[config.mk]
export PLATFORM = asap7
export DESIGN_NAME = serial_eq_accumulator
export DESIGN_NICKNAME = d
export VERILOG_FILES = /design/src/rtl/serial_eq_accumulator.sv
export SDC_FILE = /design/constraint.sdc
export NUM_CORES = 1
export LEC_CHECK = 0
export BUFFER_PORTS_ARGS = -buffer_cell BUFx2_ASAP7_75t_R
export CORE_ASPECT_RATIO = 0.6
export CORE_MARGIN = 1.5
export CORE_UTILIZATION = 40
export CORNER = TC
export CTS_CLUSTER_SIZE = 25
export DETAILED_ROUTE_END_ITERATION = 8
export GPL_TIMING_DRIVEN = 0
export PLACE_DENSITY_LB_ADDON = 0.15
export SLEW_MARGIN = 10
export SYNTH_ARGS = -nofsm -noshare
export SYNTH_HDL_FRONTEND = slang
export SYNTH_SLANG_ARGS = --single-unit
[constraint.sdc]
# times in ps, capacitances in fF
create_clock -name clk -period 310 [get_ports clk]
set_input_delay 62 -clock clk [delete_from_list [all_inputs] [get_ports clk]]
set_output_delay 62 -clock clk [all_outputs]
set_load 1 [all_outputs]
[src/rtl/serial_eq_accumulator.sv]
//-----------------------------------------------------------------------------
// serial_eq_accumulator
//
// Bit-serial word comparator. It consumes one (bit_a, bit_b) pair per accepted
// beat, MSB first. After WIDTH beats it produces:
//   - a word-level equality flag
//   - a mismatch (Hamming) count
// and it pulses done for one cycle.
//
// Optional feature macro: SERIAL_CMP_MAG_EN
//   When defined, the block adds gt/lt magnitude outputs. The first unequal
//   bit pair (MSB first) decides the magnitude relation.
//
// Ports
//   clk        in   1    rising-edge clock
//   rst_n      in   1    asynchronous active-low reset
//   start      in   1    begin a word compare (honoured in IDLE or DONE)
//   abort      in   1    synchronous cancel of the word in progress
//   bit_valid  in   1    bit_a/bit_b carry a beat this cycle (SHIFT only)
//   bit_a      in   1    operand A bit, MSB first
//   bit_b      in   1    operand B bit, MSB first
//   busy       out  1    high while a word is being shifted in
//   done       out  1    one-cycle pulse; results update on the same edge
//   eq         out  1    1 when every bit pair of the last word matched
//   diff_cnt   out  CW   number of unequal bit pairs in the last word
//   gt         out  1    (SERIAL_CMP_MAG_EN) last word had A > B
//   lt         out  1    (SERIAL_CMP_MAG_EN) last word had A < B
//-----------------------------------------------------------------------------
module serial_eq_accumulator #(
    parameter  int WIDTH = 8,
    localparam int CW    = $clog2(WIDTH + 1)
) (
    input  logic          clk,
    input  logic          rst_n,
    input  logic          start,
    input  logic          abort,
    input  logic          bit_valid,
    input  logic          bit_a,
    input  logic          bit_b,
    output logic          busy,
    output logic          done,
    output logic          eq,
`ifdef SERIAL_CMP_MAG_EN
    output logic [CW-1:0] diff_cnt,
    output logic          gt,
    output logic          lt
`else
    output logic [CW-1:0] diff_cnt
`endif
);

    typedef enum logic [1:0] {
        S_IDLE  = 2'd0,
        S_SHIFT = 2'd1,
        S_DONE  = 2'd2
    } state_t;

    state_t        r_state;
    state_t        w_state_next;

    // Per-word accumulators. They carry no reset: every entry to SHIFT
    // clears them, and results are only loaded from a word that was started.
    logic          r_acc_eq;
    logic [CW-1:0] r_acc_diff;
    logic [CW-1:0] r_beat_cnt;

    // Result registers, visible on the outputs.
    logic          r_eq;
    logic [CW-1:0] r_diff_cnt;

    logic          w_start_shift;
    logic          w_beat;
    logic          w_last_beat;
    logic          w_bit_ne;
    logic          w_acc_eq_next;
    logic [CW-1:0] w_acc_diff_next;

    // abort has no effect in IDLE, but in DONE it suppresses a back-to-back start.
    assign w_start_shift = ((r_state == S_IDLE) && start) ||
                           ((r_state == S_DONE) && start && !abort);
    assign w_beat        = (r_state == S_SHIFT) && bit_valid && !abort;
    assign w_last_beat   = w_beat && (r_beat_cnt == CW'(WIDTH - 1));

    assign w_bit_ne        = bit_a ^ bit_b;
    assign w_acc_eq_next   = r_acc_eq & ~w_bit_ne;
    assign w_acc_diff_next = r_acc_diff + {{(CW-1){1'b0}}, w_bit_ne};

    //--------------------------------------------------------------------
    // FSM: state register
    //--------------------------------------------------------------------
    always_ff @(posedge clk or negedge rst_n) begin
        if (!rst_n) begin
            r_state <= S_IDLE;
        end else begin
            r_state <= w_state_next;
        end
    end

    //--------------------------------------------------------------------
    // FSM: next-state logic
    //--------------------------------------------------------------------
    always_comb begin
        w_state_next = r_state;
        case (r_state)
            S_IDLE: begin
                if (start) begin
                    w_state_next = S_SHIFT;
                end
            end
            S_SHIFT: begin
                if (abort) begin
                    w_state_next = S_IDLE;
                end else if (w_last_beat) begin
                    w_state_next = S_DONE;
                end
            end
            S_DONE: begin
                if (start && !abort) begin
                    w_state_next = S_SHIFT;
                end else begin
                    w_state_next = S_IDLE;
                end
            end
            default: begin
                w_state_next = S_IDLE;
            end
        endcase
    end

    //--------------------------------------------------------------------
    // FSM: outputs, decoded from the registered state
    //--------------------------------------------------------------------
    always_comb begin
        busy = 1'b0;
        done = 1'b0;
        case (r_state)
            S_SHIFT: busy = 1'b1;
            S_DONE:  done = 1'b1;
            default: begin
                busy = 1'b0;
                done = 1'b0;
            end
        endcase
    end

    //--------------------------------------------------------------------
    // Word accumulators and beat counter
    //--------------------------------------------------------------------
    always_ff @(posedge clk) begin
        if (w_start_shift) begin
            r_acc_eq   <= 1'b1;
            r_acc_diff <= '0;
            r_beat_cnt <= '0;
        end else if (w_beat) begin
            r_acc_eq   <= w_acc_eq_next;
            r_acc_diff <= w_acc_diff_next;
            r_beat_cnt <= r_beat_cnt + 1'b1;
        end
    end

    //--------------------------------------------------------------------
    // Result registers: loaded only on the edge that accepts the last beat,
    // so they stay stable during SHIFT and across aborted words.
    //--------------------------------------------------------------------
    always_ff @(posedge clk or negedge rst_n) begin
        if (!rst_n) begin
            r_eq       <= 1'b0;
            r_diff_cnt <= '0;
        end else if (w_last_beat) begin
            r_eq       <= w_acc_eq_next;
            r_diff_cnt <= w_acc_diff_next;
        end
    end

    assign eq       = r_eq;
    assign diff_cnt = r_diff_cnt;

`ifdef SERIAL_CMP_MAG_EN
    logic r_decided;
    logic r_acc_gt;
    logic r_acc_lt;
    logic r_gt;
    logic r_lt;
    logic w_first_ne;
    logic w_acc_gt_next;
    logic w_acc_lt_next;

    // Only the most significant unequal pair decides the magnitude relation.
    assign w_first_ne    = w_bit_ne & ~r_decided;
    assign w_acc_gt_next = w_first_ne ? (bit_a & ~bit_b) : r_acc_gt;
    assign w_acc_lt_next = w_first_ne ? (~bit_a & bit_b) : r_acc_lt;

    always_ff @(posedge clk) begin
        if (w_start_shift) begin
            r_decided <= 1'b0;
            r_acc_gt  <= 1'b0;
            r_acc_lt  <= 1'b0;
        end else if (w_beat) begin
            r_decided <= r_decided | w_bit_ne;
            r_acc_gt  <= w_acc_gt_next;
            r_acc_lt  <= w_acc_lt_next;
        end
    end

    always_ff @(posedge clk or negedge rst_n) begin
        if (!rst_n) begin
            r_gt <= 1'b0;
            r_lt <= 1'b0;
        end else if (w_last_beat) begin
            r_gt <= w_acc_gt_next;
            r_lt <= w_acc_lt_next;
        end
    end

    assign gt = r_gt;
    assign lt = r_lt;
`endif

endmodule

==> run_results.csv, run 1 <==
group,metric,value,unit
timing,slew_headroom,81.2,%
worst_setup_path,cpPeakStageDelay,73,ps
timing,post-route-min-period,251,ps
routing,drtPass1Iterations,2,
pwr,ir_drop,1.41,mV
placed_design,port_buffers,13,
routing,drt_iter0_drc,5,
clock_network,cts_tree,"done",
clock_network,clockBufferDepth,2,
final_layout,drive_gt1_share,39.0,%
placed_design,placed_cells,129,
pwr,power-per-cell-area,9170,mW/mm^2
synthesis,synthTopCellsByArea,"DFFASRHQNx1 23%, DFFHQNx1 23%, OR3x1 6.8%, OA21x2 6.2%, OAI21x1 5.0%",
synthesis,netlist.area_leader.share,22.9,%
die,dieArea,71.3,um^2
synthesis,ys_types,22,
die,core-area,26.1,um^2
routing,wl_m2,94,um
run_status,outcome,"completed",
placed_design,place_ws,54.8,ps
clock_network,cts_max_level,1,
final_layout,fin_nets,113,
timing,fin_worst_skew,3.63,ps
timing,setup-violations-final,0,
final_layout,layout.cells.non_filler,133,
placed_design,dpl.hpwl,159,um
grt,grt_remaining_overflow,0,
timing,whs,7.56,ps
worst_setup_path,worstPathArrival,189,ps
worst_setup_path,crit_buf_inv,2,
worst_setup_path,worstSetupStartpointType,"flop",
synthesis,synth_top_area_cell,"DFFASRHQNx1",
routing,top_layer,"M5",
die,die_y,7.17,um
final_layout,fin_area,13.9,um^2
routing,routedWlPerCell,1.48,um
routing,route.m4.wl,17,um
die,io_pins,14,
clock_network,postCtsHoldBufs,0,
synthesis,synthCells,82,
run,maxCapViolations,0,
synthesis,synth.ff_latch_count,16,
worst_setup_path,crit_cells,3,
routing,viasPerCell,5.87,
die,die_x,9.95,um
clock_network,numClockSinks,16,
timing,slew_violations,0,
timing,layout_setup_ws,58.8,ps
worst_hold_path,min-delay-path-class,"primary input to asynchronous set/reset pin",
worst_setup_path,reg2regPathDepth,4,
timing,min_period_over_period,81.0,%
worst_setup_path,crit_type,"flop to output pin",
clock_network,clkSlewWorstSetupHoldPaths,29,ps
timing,rsz0062_at_grt,"no",
routing,vias,781,
routing,wl,197,um
grt,grt_pass1_wl,338,um
pwr,total_power,128,uW
final_layout,utilization,53.2,%
worst_setup_path,cp_max_fo,5,
grt,grt_usage,3.70,%
clock_network,cts_buffers,3,
clock_network,clk_latency,44,ps
grt,first_global_vias,766,
clock_network,cts-resized-gates,0,
worst_setup_path,crit_path_end_kind,"output pin",
synthesis,syn_area_per_cell,0.141,um^2
clock_network,cts_setup_buffers,0,
die,num_rows,14,
placed_design,placed_area,13.6,um^2
timing,setup_tns,0,ps
grt,grt_max_degree,10,
routing,drc_errors,0,
worst_setup_path,path_delay_family,"flip-flops",
final_layout,diodes,0,
worst_setup_path,path_cells,"INVx1 -> AND2x2 -> BUFx2",
pwr,p_leak,10.7,nW
synthesis,synth_area,11.6,um^2
timing,hold_viol,0,
worst_setup_path,slowest_stage,"DFFASRHQNx1",
timing,fmax,3.98,GHz
synthesis,ys_seq_area_share,45.5,%
worst_setup_path,cp.required,248,ps
timing,worst_pin_slew,60.0,ps
die,start_util,44.4,%
routing,drtAntennaViolNets,0,
final_layout,syn_to_final_growth,20.0,%
placed_design,globalplace.congestion,0.477,
clock_network,root_buffer,"BUFx2",
routing,m3_length,78,um
synthesis,synth_warnings,1,
-- cells in the final DEF, fill, tap and decap left out, types with 3 or more instances in the layout --
master / n
AND2x2: 6
BUFx2: 17
DFFASRHQNx1: 7
DFFHQNx1: 9
INVx1: 12
OA21x2: 7
OAI21x1: 5
OR3x1: 9
OR5x1: 4
TIEHIx1: 7
XNOR2x2: 3
XOR2x2: 3
-- final timing paths --
check                         startpoint           to  slack (ps)
min                                rst_n           eq           8
max in group asynchronous          rst_n  diff_cnt[3]         287
max                           r_state[1]         done          59
min in group clk                   abort   r_state[0]          45
max reg2reg                r_beat_cnt[0]  diff_cnt[1]          61
min reg2reg                  diff_cnt[1]  diff_cnt[1]          56
-- routing by layer --
metal  global-route usage (%)  vias up
M7                          0        -
M1                          -      319
M4                       2.45        8
M6                          0        0
M5                       1.04        0
M3                       6.27       26
M2                       8.42      428
-- worst reg2reg max path, stage delays in order, from the launching register on --
cell	delay, ps
DFFHQNx1	70
OR2x2	30
OR5x1	64
OR5x1	56
OAI21x1	11
-- cell families after synthesis --
kind of cell / Yosys count / synth area share [%]
simple gates: 31 / 26.8
flops: 16 / 45.5
compound gates: 15 / 13.7
buf+inv: 13 / 5.28
xor+xnor: 6 / 8.30
other cells: 1 / 0.377
-- power breakdown --
group	internal, mW	leakage (nW)	switching [mW]	total, mW
logic	0.0150	7.22	0.0116	0.0266
clock network	0.0132	0.273	0.0194	0.0325
registers	0.0624	3.16	0.00594	0.0683
-- state kept, by name (all words and copies together) (netlist names) --
register    cells
r_beat_cnt      4
diff_cnt        4
r_acc_eq        1
r_state         2
r_acc_diff      4
eq              1
-- cells in the mapped netlist --
| master | n |
|---|---|
| AND4x1 | 1 |
| OR3x1 | 9 |
| OR4x1 | 2 |
| AND3x1 | 2 |
| INVx1 | 12 |
| OR4x2 | 1 |
| AO21x1 | 2 |
| NOR3x1 | 2 |
| DFFASRHQNx1 | 7 |
| XOR2x2 | 3 |
| OR5x1 | 4 |
| OAI21x1 | 5 |
| AND2x2 | 6 |
| OR2x2 | 1 |
| NOR2x2 | 1 |
| DFFHQNx1 | 9 |
| XNOR2x2 | 3 |
| TIEHIx1 | 1 |
| OA21x2 | 7 |
| BUFx3 | 1 |
| NAND2x1 | 2 |
| OA211x2 | 1 |
-- final cells by class --
class	instances	area, um^2
flip-flops and latches	16	5.28
tie cells	7	0.306
fillers	153	12.2
plain buffers	1	0.0875
clock buffers	4	0.292
repair buffers	13	0.948
well taps	28	0.816
multi-input cells	52	5.66
inverters	12	0.525
Power figures use the tool's default switching activity.
==> inputs of run 2 (changes only) <==
clock period = 220 ps   (was 310 ps; I/O delays follow)
==> run 2 against run 1 <==
  * The run now ends with setup timing unresolved
  * Clock-buffer cell count unchanged
  * Utilization up 2.7 points
  * Hold slack worse by 2.9 ps
  * Critical path depth up 1
  * Cell count up 5.3%
  * Clock power up 39%
  * Die area unchanged
  * Wire length up 2.5%
  * Critical endpoint is now diff_cnt[1]
  * Highest routed layer unchanged
==> run_results.csv, run 2 (synthesis gave the netlist of run 1 again) <==
group,metric,value,unit
timing,slew_headroom,82.0,%
grt,grt_usage,3.71,%
placed_design,globalplace.congestion,0.464,
grt,grt_max_degree,10,
timing,slew_violations,0,
final_layout,diodes,0,
worst_setup_path,crit_start,"r_state[1]",
die,num_rows,14,
die,io_pins,14,
worst_setup_path,crit_type,"flop to flop",
final_layout,fin_nets,120,
routing,drt_iter0_drc,22,
placed_design,port_buffers,13,
clock_network,root_buffer,"BUFx2",
run,maxCapViolations,0,
worst_setup_path,worstPathArrival,259,ps
placed_design,place_ws,-27.6,ps
worst_setup_path,slowest_stage,"DFFASRHQNx1",
worst_setup_path,cp.required,245,ps
timing,fmax,4.29,GHz
routing,wl,202,um
routing,viasPerCell,5.82,
die,start_util,44.4,%
worst_setup_path,cpMostUsedCell,"OR5x1",
final_layout,layout.cells.non_filler,140,
die,dieArea,71.3,um^2
timing,worst_pin_slew,57.7,ps
clock_network,cts_buffers,3,
run_status,failed_checks,"setup timing",
pwr,p_leak,12.2,nW
routing,vias,815,
final_layout,final_common_cell,"BUFx2",
die,core-area,26.1,um^2
routing,drtPass1Iterations,2,
grt,grt_pass1_wl,332,um
final_layout,drive_gt1_share,44.6,%
worst_setup_path,crit_path_end_kind,"flop",
timing,whs,4.63,ps
timing,setup-violations-final,5,
final_layout,layout_common_cells,"16 x BUFx2, 10 x INVx1, 9 x OR3x1, 9 x DFFHQNx1, 8 x BUFx3",
run_status,outcome,"complete, but fails checks",
placed_design,placed_area,13.6,um^2
clock_network,cts_tree,"done",
die,die_x,9.95,um
worst_setup_path,worstSetupStartpointType,"flop",
timing,rsz0062_at_grt,"yes",
final_layout,fin_area,14.6,um^2
pwr,total_power,183,uW
worst_setup_path,cpPeakStageDelay,68,ps
grt,first_global_vias,739,
routing,drtAntennaViolNets,0,
timing,min_period_over_period,106,%
clock_network,clk_latency,45,ps
pwr,ir_drop,2.19,mV
routing,routedWlPerCell,1.44,um
worst_setup_path,path_cells,"INVx2 -> OR5x1 -> OR5x1 -> OAI21x1",
clock_network,clkSlewWorstSetupHoldPaths,30,ps
worst_hold_path,min-delay-path-class,"primary input to asynchronous set/reset pin",
worst_setup_path,cp_max_fo,6,
worst_setup_path,r2r_setup_slack,-13,ps
die,die_y,7.17,um
clock_network,clockBufferDepth,2,
final_layout,utilization,56.0,%
clock_network,numClockSinks,16,
timing,layout_setup_ws,-13.2,ps
final_layout,nFillCells,139,
timing,post-route-min-period,233,ps
worst_setup_path,rr_startpoint,"r_state[1]",
timing,hold_viol,0,
placed_design,dpl.hpwl,152,um
final_layout,syn_to_final_growth,26.2,%
pwr,power-per-cell-area,12500,mW/mm^2
grt,grt_remaining_overflow,0,
routing,drc_errors,0,
timing,fin_worst_skew,4.78,ps
placed_design,placed_cells,129,
clock_network,cts_max_level,1,
timing,setup_tns,-34.9,ps
==> run 2: cell count changes in the layout (fill, tap and decap cells not counted) <==
| cell | delta |
|---|---|
| BUFx3 | +7 |
| INVx1 | -2 |
| INVx2 | +2 |
| BUFx2 | -1 |
| BUFx6f | +1 |
==> run 2: area by class of cell <==
cell class	instances	area (um^2)	area share, %
multi-input combinational	52	5.66	38.7
sequential	16	5.28	36.1
timing repair buffer	20	1.57	10.8
tap	28	0.816	5.58
inverter	12	0.554	3.79
tie	7	0.306	2.09
clock buffer	4	0.292	1.99
buffer	1	0.146	0.997
==> run 2: timing repair <==
| item | in CTS | in global routing |
|---|---|---|
| setup buffers | 6 | 0 |
| setup endpoints to repair | 11 | 6 |
| gates resized for setup | 4 | 1 |
| endpoints found under the hold margin | 7 | 0 |
| hold buffers | 1 | 0 |
| pin swaps | 3 | 3 |
==> run 2: final timing paths <==
path / endpoint / depth (start not counted)
worst max-delay path: diff_cnt[1] / 4
worst min-delay path: r_state[0] / 2
worst max register to register: diff_cnt[1] / 4
worst min register to register: diff_cnt[3] / 1
max in group asynchronous: diff_cnt[2] / 2
min in group clk: r_state[0] / 3
==> run 2: report_power, final <==
group,switching [mW],internal [mW],leakage [nW]
logic,0.0191,0.0244,8.78
registers,0.00661,0.0879,3.16
clock network,0.0268,0.0185,0.273
==> run 2: worst max-delay path, delay by kind of cell (launching register included) <==
family | cells | cell delay [ps]
buffers and inverters | 1 | 16
and+or+nand+nor | 2 | 118
AOI/OAI and AO/OA | 1 | 10
DFF | 1 | 68
==> run 2: per-layer routing <==
metal  part of all wire, %  track usage [%]  up-vias  routed length [um]
M7                       0                0        -                   0
M6                       0                0        0                   0
M5                     3.0            0.921        0                   6
M4                     8.4             1.93       12                  17
M3                      42             6.41       37                  85
M2                      46             8.84      433                  93
M1                       -                -      333                   -
==> inputs of run 3 (changes only) <==
GPL_TIMING_DRIVEN = default   (was 0)
==> run 3 against run 2 <==
  * The run still ends with setup timing unresolved
  * Cell count increased by 7.9%
  * Non-clock buffer count increased by 11
  * Flip-flop and latch count unchanged
  * Clock power about the same
  * Wire length increased by 9.4%
  * Maximum frequency about the same
  * First-iteration DRC count increased by 27%
  * Register-to-register slack about the same
  * Sequential share of layout area decreased by 2.2 points
==> run_results.csv, run 3 (synthesis gave the netlist of run 1 again) <==
group,metric,value,unit
run_status,outcome,"complete, but fails checks",
run_status,failed_checks,"setup timing",
grt,grt_remaining_overflow,0,
clock_network,clkSlewWorstSetupHoldPaths,29,ps
worst_setup_path,cp_max_fo,5,
die,num_rows,14,
final_layout,drive_gt1_share,49.6,%
worst_setup_path,worstSetupStartpointType,"flop",
clock_network,numClockSinks,16,
timing,post-route-min-period,233,ps
clock_network,cts_buffers,3,
die,core-area,26.1,um^2
placed_design,placed_cells,141,
placed_design,globalplace.congestion,0.485,
timing,hold_viol,0,
clock_network,cts_max_level,1,
final_layout,fin_nets,131,
routing,drt_iter0_drc,28,
pwr,power-per-cell-area,12300,mW/mm^2
worst_setup_path,crit_type,"flop to flop",
final_layout,final_common_cell,"BUFx3",
grt,grt_pass1_wl,356,um
die,start_util,44.4,%
routing,drtAntennaViolNets,0,
clock_network,cts_tree,"done",
routing,drtPass1Iterations,2,
routing,vias,862,
worst_setup_path,worstPathArrival,273,ps
placed_design,place_ws,-15.7,ps
clock_network,clockBufferDepth,2,
final_layout,diodes,0,
worst_setup_path,slowest_stage,"DFFASRHQNx1",
worst_hold_path,min-delay-path-class,"primary input to asynchronous set/reset pin",
worst_setup_path,path_delay_family,"simple AND/OR/NAND/NOR gates",
worst_setup_path,cp.required,260,ps
final_layout,nFillCells,158,
final_layout,multi_input_area,5.66,um^2
worst_setup_path,cpPeakStageDelay,66,ps
worst_setup_path,crit_buf_inv,2,
grt,first_global_vias,819,
placed_design,port_buffers,13,
final_layout,layout.cells.non_filler,151,
pwr,p_leak,13.8,nW
final_layout,syn_to_final_growth,34.5,%
timing,fin_worst_skew,3.82,ps
worst_setup_path,rr_startpoint,"r_state[0]",
final_layout,layout.area.seq,5.28,um^2
timing,setup-violations-final,5,
routing,viasPerCell,5.71,
clock_network,clk_latency,44,ps
pwr,ir_drop,2.33,mV
die,die_y,7.17,um
die,io_pins,14,
routing,wl,221,um
timing,whs,6.01,ps
final_layout,layout_common_cells,"19 x BUFx3, 16 x BUFx2, 10 x INVx1, 9 x OR3x1, 9 x DFFHQNx1",
timing,rsz0062_at_grt,"yes",
die,die_x,9.95,um
run,maxCapViolations,0,
timing,slew_violations,0,
worst_setup_path,crit_start,"r_state[0]",
die,dieArea,71.3,um^2
timing,slew_headroom,84.1,%
timing,min_period_over_period,106,%
routing,drc_errors,0,
timing,worst_pin_slew,51.0,ps
placed_design,dpl.hpwl,179,um
clock_network,root_buffer,"BUFx2",
worst_setup_path,path_cells,"BUFx3 -> OR5x1 -> BUFx3 -> OR4x1 -> OA21x2",
routing,routedWlPerCell,1.46,um
grt,grt_usage,4.08,%
timing,fmax,4.29,GHz
worst_setup_path,crit_path_end_kind,"flop",
grt,grt_max_degree,10,
timing,layout_setup_ws,-13.0,ps
worst_setup_path,cpMostUsedCell,"BUFx3",
-- run 3: changes by cell type in the layout (fill, tap and decap cells not counted) --
cell and change:
BUFx3 +11
-- run 3: worst paths after layout --
path | cells after the start | slack [ps] | to
setup / recovery | 5 | -13 | diff_cnt[0]
max in group asynchronous | 2 | 199 | diff_cnt[2]
setup reg to reg | 5 | -13 | diff_cnt[0]
hold / removal | 2 | 6 | diff_cnt[3]
hold reg to reg | 1 | 56 | diff_cnt[3]
min in group clk | 3 | 27 | r_state[0]
-- run 3: power by group --
group	switching (mW)	total [mW]	internal, mW
Combinational	0.0238	0.0552	0.0314
Clock	0.0266	0.0452	0.0185
Sequential	0.00406	0.0920	0.0879
-- run 3: layer usage --
layer  global-route usage (%)  wire length (um)  vias to the layer above  part of all wire, %
M3                       7.23                94                       38                   43
M6                          0                 0                        0                    0
M1                          -                 -                      355                    -
M7                          0                 0                        -                    0
M4                       1.93                14                       12                  6.3
M5                       1.84                10                        0                  4.5
M2                       9.03               101                      457                   46
-- run 3: what timing repair did --
item / CTS / global route
endpoints found under the hold margin: 7 / 0
cloned: 0 / 0
pin swaps: 1 / 1
setup buffers: 1 / 4
gates resized for setup: 4 / 0
hold buffers: 1 / 0
setup endpoints to repair: 6 / 10
-- run 3: cell type report --
type | count | share of cell area, %
clock buffer | 4 | 1.87
inverter | 12 | 3.55
sequential | 16 | 33.9
tap | 28 | 5.24
tie | 7 | 1.96
multi-input combinational | 52 | 36.3
timing repair buffer | 32 | 17.2
-- run 3: worst register-to-register path, stage delays in order, from the launching register on --
cell,delay [ps]
DFFASRHQNx1,66
BUFx3,26
OR5x1,53
BUFx3,29
OR4x1,37
OA21x2,18
-- run 3: per-stage QoR --
stage	cell area, um^2	utilization, %	setup TNS [ps]	power (mW)
3_5_place_dp	14.7	56.4	-39.8	0.147
5_1_grt	15.6	59.7	-67.9	0.199
2_1_floorplan	11.9	-	-30.6	0.127
3_3_place_gp	14.7	56.4	-33.9	0.146
6_report	15.6	59.7	-34.3	0.192
4_1_cts	15.2	58.3	-28.4	0.193
